==> config.mk <==
export PLATFORM = ihp-sg13g2
export DESIGN_NAME = fetch_stage
export DESIGN_NICKNAME = d
export VERILOG_FILES = /design/src/rtl/fetch_stage.sv
export SDC_FILE = /design/constraint.sdc
export NUM_CORES = 1
export LEC_CHECK = 0
export ABC_AREA = 1
export BUFFER_PORTS_ARGS = -buffer_cell sg13g2_buf_4
export CORE_MARGIN = 22
export CORE_UTILIZATION = 50
export CTS_BUF_LIST = sg13g2_buf_8
export CTS_CLUSTER_DIAMETER = 50
export DETAILED_ROUTE_END_ITERATION = 10
export PLACE_DENSITY = 0.81
export SYNTH_ARGS = -nofsm -noshare
export SYNTH_HDL_FRONTEND = slang
export SYNTH_SLANG_ARGS = --single-unit
==> constraint.sdc <==
create_clock -name clk -period 1 [get_ports clk]
set_input_delay 0.05 -clock clk [delete_from_list [all_inputs] [get_ports clk]]
set_output_delay 0.05 -clock clk [all_outputs]
set_load 0.02 [all_outputs]
==> src/rtl/fetch_stage.sv <==
// Instruction-fetch stage: holds the PC, prefetches one instruction from a
// 1-cycle-latency imem, and serves decode over f2d / takes redirects on d2f.
// Optional macro FETCH_SEQ_TAG_EN adds a 22-bit handshake sequence tag in f2d[31:10].
module fetch_stage (
   input  logic        clk,
   input  logic        Z_R,
   output logic [9:0]  imem_addr,
   output logic        imem_en,
   input  logic [31:0] imem_rdata,
   input  logic        f2d_R,
   output logic        f2d_A,
   output logic [63:0] f2d,
   input  logic        d2f_R,
   output logic        d2f_A,
   input  logic [32:0] d2f
);

   typedef enum logic {F_IDLE, F_ACK} f_state_t;
   typedef enum logic {D_IDLE, D_ACK} d_state_t;

   f_state_t    r_f_state;
   f_state_t    w_f_next;
   d_state_t    r_d_state;
   d_state_t    w_d_next;

   logic [9:0]  r_pc;
   logic [31:0] r_buf;
   logic        r_buf_v;
   logic        r_rd_pend;
   logic        r_drop;
   logic        r_redir_hold;
   logic [63:0] r_f2d;

   logic        w_f_start;
   logic        w_f_end;
   logic        w_redirect;
   logic        w_issue;
   logic [9:0]  w_pc_inc;
   logic [21:0] w_tag;
   logic        w_unused;

   assign w_unused = &{1'b0, d2f[31:10], d2f[1:0]};

   assign w_pc_inc  = r_pc + 10'd4;
   assign w_issue   = !Z_R && !r_buf_v && !r_rd_pend && (r_f_state == F_IDLE);
   assign imem_en   = w_issue;
   assign imem_addr = {2'b00, r_pc[9:2]};
   assign f2d_A     = (r_f_state == F_ACK);
   assign d2f_A     = (r_d_state == D_ACK);
   assign f2d       = r_f2d;

`ifdef FETCH_SEQ_TAG_EN
   logic [21:0] r_tag;

   always_ff @(posedge clk) begin
      if (Z_R) begin
         r_tag <= '0;
      end else if (w_f_end) begin
         r_tag <= r_tag + 22'd1;
      end
   end

   assign w_tag = r_tag;
`else
   assign w_tag = '0;
`endif

   always_comb begin
      w_f_next  = r_f_state;
      w_f_start = 1'b0;
      w_f_end   = 1'b0;
      case (r_f_state)
         F_IDLE: begin
            if (f2d_R && r_buf_v) begin
               w_f_next  = F_ACK;
               w_f_start = 1'b1;
            end
         end
         F_ACK: begin
            if (!f2d_R) begin
               w_f_next = F_IDLE;
               w_f_end  = 1'b1;
            end
         end
         default: w_f_next = F_IDLE;
      endcase
   end

   always_comb begin
      w_d_next   = r_d_state;
      w_redirect = 1'b0;
      case (r_d_state)
         D_IDLE: begin
            if (d2f_R) begin
               w_d_next   = D_ACK;
               w_redirect = d2f[32];
            end
         end
         D_ACK: begin
            if (!d2f_R) begin
               w_d_next = D_IDLE;
            end
         end
         default: w_d_next = D_IDLE;
      endcase
   end

   always_ff @(posedge clk) begin
      if (Z_R) begin
         r_f_state    <= F_IDLE;
         r_d_state    <= D_IDLE;
         r_pc         <= '0;
         r_buf        <= '0;
         r_buf_v      <= 1'b0;
         r_rd_pend    <= 1'b0;
         r_drop       <= 1'b0;
         r_redir_hold <= 1'b0;
         r_f2d        <= '0;
      end else begin
         r_f_state <= w_f_next;
         r_d_state <= w_d_next;
         r_rd_pend <= w_issue;
         // A read issued under a redirect fetched the old PC; mark it for discard.
         r_drop    <= w_issue && w_redirect;

         if (w_redirect) begin
            r_pc <= {d2f[9:2], 2'b00};
         end else if (w_f_end && !r_redir_hold) begin
            r_pc <= w_pc_inc;
         end

         if (w_redirect || w_f_end) begin
            r_buf_v <= 1'b0;
         end else if (r_rd_pend && !r_drop) begin
            r_buf_v <= 1'b1;
         end

         if (r_rd_pend && !r_drop && !w_redirect) begin
            r_buf <= imem_rdata;
         end

         // Remembers a redirect taken while an f2d word is held so the exit
         // does not step the PC past the new target.
         if (w_f_end) begin
            r_redir_hold <= 1'b0;
         end else if (w_redirect && ((r_f_state == F_ACK) || w_f_start)) begin
            r_redir_hold <= 1'b1;
         end

         if (w_f_start) begin
            r_f2d <= {r_buf, w_tag, w_pc_inc};
         end
      end
   end

endmodule

; Word-level counts from Yosys, hierarchy flattened
; Index checks and enable logic that the tools add are counted.
[totals]
ff_bits = 90
word_cells = 44
input_bits = 69
out_inout_bits = 77
[classes]
addsub = 1
n_bitwise = 1
muxes = 11
n_reduce_logical = 21
[op_table]
columns = cell, count
row1 = $mux 10, 2
row2 = $add 10x3->10 const B, 1
row3 = $logic_and 1x1->1, 9
row4 = $mux 1, 8
row5 = $logic_not 1->1, 6
row6 = $reduce_or 2->1, 3
row7 = $logic_or 1x1->1, 2
row8 = $pmux 1 s2, 1
row9 = $reduce_bool 2->1, 1
row10 = $not 1->1, 1

; Depth between registers and ports, before layout
[depth]
word_depth = 5
depth_mapped = 7
depth_no_buf = 7

; Worst setup path after synthesis
; No wires, ideal clock.
[synth_path]
path_kind = register to register
from = register r_pc[2]
to = register r_pc[7]
arrival_time_ps = 829
required_time_ps = 874
synth_period_minus_slack_ps = 955
setup_slack_ps = 45
path_buffers = 0
path_stages_with_launch = 6
setup_ps = 126
path_cell_list = dfrbpq_1 -> nand3_1 -> nor3_2 -> xor2_1 -> o21ai_1 -> a21oi_1
[synth_via]
elab_chain_cells = 3
[synth_rtl]
columns = item, line_no
row1 = from (decl), 26  ; logic [9:0] r_pc;
row2 = from (signal assigned), 127  ; r_pc <= {d2f[9:2], 2'b00};
row3 = from (signal assigned), 129  ; r_pc <= w_pc_inc;
row4 = $add 10x3->10, 44  ; assign w_pc_inc = r_pc + 10'd4;
row5 = $mux 10, 128  ; end else if (w_f_end && !r_redir_hold) begin
row6 = $mux 10, 126  ; if (w_redirect) begin
; No other way between the ends. The select of a mux whose other input is x is not followed.
; A chain may end at the register's enable or synchronous reset.

; Final worst setup path
[layout_path]
from = register r_d_state (netlist: d2f_A)
to = register r_pc[6]
[layout_via]
elab_chain_cells = 2
word_cells_on_any_way = 3
cone_classes = mux: 2 / reduce/logical: 1
[layout_rtl]
columns = item, line_no
row1 = from (decl), 23  ; d_state_t r_d_state;
row2 = from (signal assigned), 121  ; r_d_state <= w_d_next;
row3 = $mux 1 *, 92  ; case (r_d_state)
row4 = $mux 10 / $reduce_bool 2->1 (equally long branches), -
; Mark *: on every way between the ends. The rest lies on a longest branch, timed or not.

==> metrics <==
outcome=finished, violations left; failing checks=fanout limit; syn avg cell area=17.5 µm²; Tcrit/Tclk final=97.4%; WL Metal4=315 µm; TritonCTS Buffers=17; Synth Cell Area=0.00700 mm²; via count=3315; RSZ-0062 raised after global routing=true; Final HPWL DP=11800 µm; setup ws final=0.0257 ns; most frequent cells in the layout=buf_4, tiehi, dfrbpq_1, o21ai_1, a21oi_1; clk root buf=buf_8; largest cells by area after synthesis=dfrbpq_1, a21oi_1, o21ai_1, inv_1, buf_1; pre-CTS setup slack=-0.0421 ns; Final setup viols=0; clk sinks=86; # fillers=615; Metal2 WL=8800 µm; Mapped Cells=399; post-synthesis cell type count=29; P per Cell Area=814 mW/mm²; multi-input logic area=0.00199 mm²; first-pass detailed-route iteration total=4; Core Box Area=0.0138 mm²; Tightest Pin Transition=0.196 ns; Max-Cap Viols=0; Initial Util=50.6%; initial antenna violation count=0; crit start category=flip-flop; vias in the first global route=3206; Slew HR=92.2%; crit-path max cell delay=0.18 ns; number of port buffers=95; die area=0.0263 mm²; Seq cells post-synth=86; Well Taps=0; Slew Limit Fails=0; RD Place Congestion=0.543; share of cells above drive strength 1=24.3%; total gr overflow=0; required time worst endpoint=1.10 ns; CP max-delay cell=dfrbpq_2; insertion delay to the later sink of the worst-skew pair=0.22 ns; pin count of the biggest net entering global routing=17; DRC errors left=0; fin area=0.0101 mm²; Detail Route Metal3 WL=5870 µm; leakage=313 nW; nets=714; Hold WC Path Type=primary input to flip-flop; FMAX=1030 MHz; DR vias/cell=5.08; Layout area overhead=44.4%; commonest non-fill, non-tap cell in the layout=buf_4; Ys Warns=1; pins over their fanout limit=1; Worst EP arrival=1.07 ns; routed wire length=15000 µm; # diodes=0; first-pass GRT wire length=21800 µm; Synth area leader=dfrbpq_1; Clock transition at path regs=0.03 ns; register area=0.00422 mm²; die width=162 µm; Final ANT Viol Nets=0; crit end category=flip-flop; final worst path period need=0.974 ns; crit path kind=flip-flop to flip-flop; Synth top area share=60.2%; Std-Cell Rows=31; peak supply drop=29.7 mV; Tot GR Track Use=7.47%; CTS tree=done; I/O pin total=146; dpl cell area=0.00921 mm²; Cell Chain, Critical Path=nand3b_1 -> buf_2 -> buf_8 -> o21ai_1 -> a21o_1 -> a21oi_2; clock buffer depth=2; Hold Fails Final Rpt=0; DR WL/cell=22.9 µm; CP max FO=5; die height=162 µm; H-tree depth=4; sequential area share after synthesis=60.2%; 1st-iter DRT viols=191; clock skew=0.00286 ns
worst max-delay path: cells and delay by family, from the launching register on:
family	cells	cell delay, ns
AOI/OAI and AO/OA	3	0.28
buffers and inverters	2	0.23
DFF	1	0.18
and+or+nand+nor	1	0.16
final cells by class:
cell class | instances | area share, %
Inverter | 47 | 2.60
Multi-Input combinational cell | 211 | 19.7
Sequential cell | 86 | 41.8
Tie cell | 112 | 8.04
Timing Repair Buffer | 170 | 23.4
Clock inverter | 10 | 0.539
Clock buffer | 17 | 3.97
report_power, final:
group	internal [mW]	switching, mW
Combinational	0.486	0.525
Sequential	5.00	0.0737
Clock	1.27	0.867
Total	6.76	1.47
metal layers:
| layer | share of wire, % | global-route usage (%) |
|---|---|---|
| Metal5 | 0 | 0 |
| Metal4 | 2.1 | 0 |
| Metal3 | 39 | 10.5 |
| Metal2 | 59 | 20.6 |
cell families (layout without fill, tap and decap cells):
group | count (synthesis) | in the layout | synth area share [%]
xor gates and xnor gates | 4 | 4 | 0.829
AOI/OAI and AO/OA | 169 | 169 | 22.1
other | 2 | 112 | 0.207
buffers and inverters | 100 | 244 | 11.5
DFF | 86 | 86 | 60.2
and+or+nand+nor | 38 | 38 | 5.24
metrics by stage:
stage               hold slack [ns]  util (%)  instances  total power [mW]   TNS, ns
finish                       0.0217      73.0        653              8.22         0
global route                 0.0134      73.0        653              8.50    -0.499
CTS                         0.00603      70.2        640              8.12  -0.00410
detailed placement            0.203      66.6        610              5.97    -0.125
global placement              0.201      66.6        610              5.93         0
floorplan                     0.140         -        509              5.61         0
path summary, 6_finish.rpt:
path | start | endpoint | slack, ns | depth (start not counted)
max | d2f_A | r_pc[6] | 0.03 | 6
min | f2d_R | f2d_A | 0.02 | 3
max reg2reg | d2f_A | r_pc[6] | 0.03 | 6
min reg2reg | r_buf[22] | r_buf[22] | 0.29 | 2
synthesized netlist by cell type (all sizes together):
cell / instances
dfrbpq: 86
a21oi: 84
o21ai: 81
buf: 53
inv: 47
nand2: 11
nor2: 6
nand3: 5
nor3: 4
a21o: 3
xnor2: 3
and2: 2
nand3b: 2
nand4: 2
nor2b: 2
nor4: 2
a22oi: 1
and3: 1
nand2b: 1
tiehi: 1
tielo: 1
xor2: 1
registers in the layout, indices dropped and copies added, names as in the netlist:
signal,count
r_drop,1
d2f_A,1
r_redir_hold,1
f2d_A,1
f2d,40
r_pc,8
r_buf,32
r_buf_v,1
r_rd_pend,1
repair_timing:
item / CTS / global route
hold buffers: 2 / 0
setup endpoints to repair: 18 / 54
gates resized for setup: 2 / 42
setup buffers: 1 / 13
endpoints found under the hold margin: 3 / 0
pin swaps: 0 / 8
Note: power is estimated with default switching activity, not from simulation.
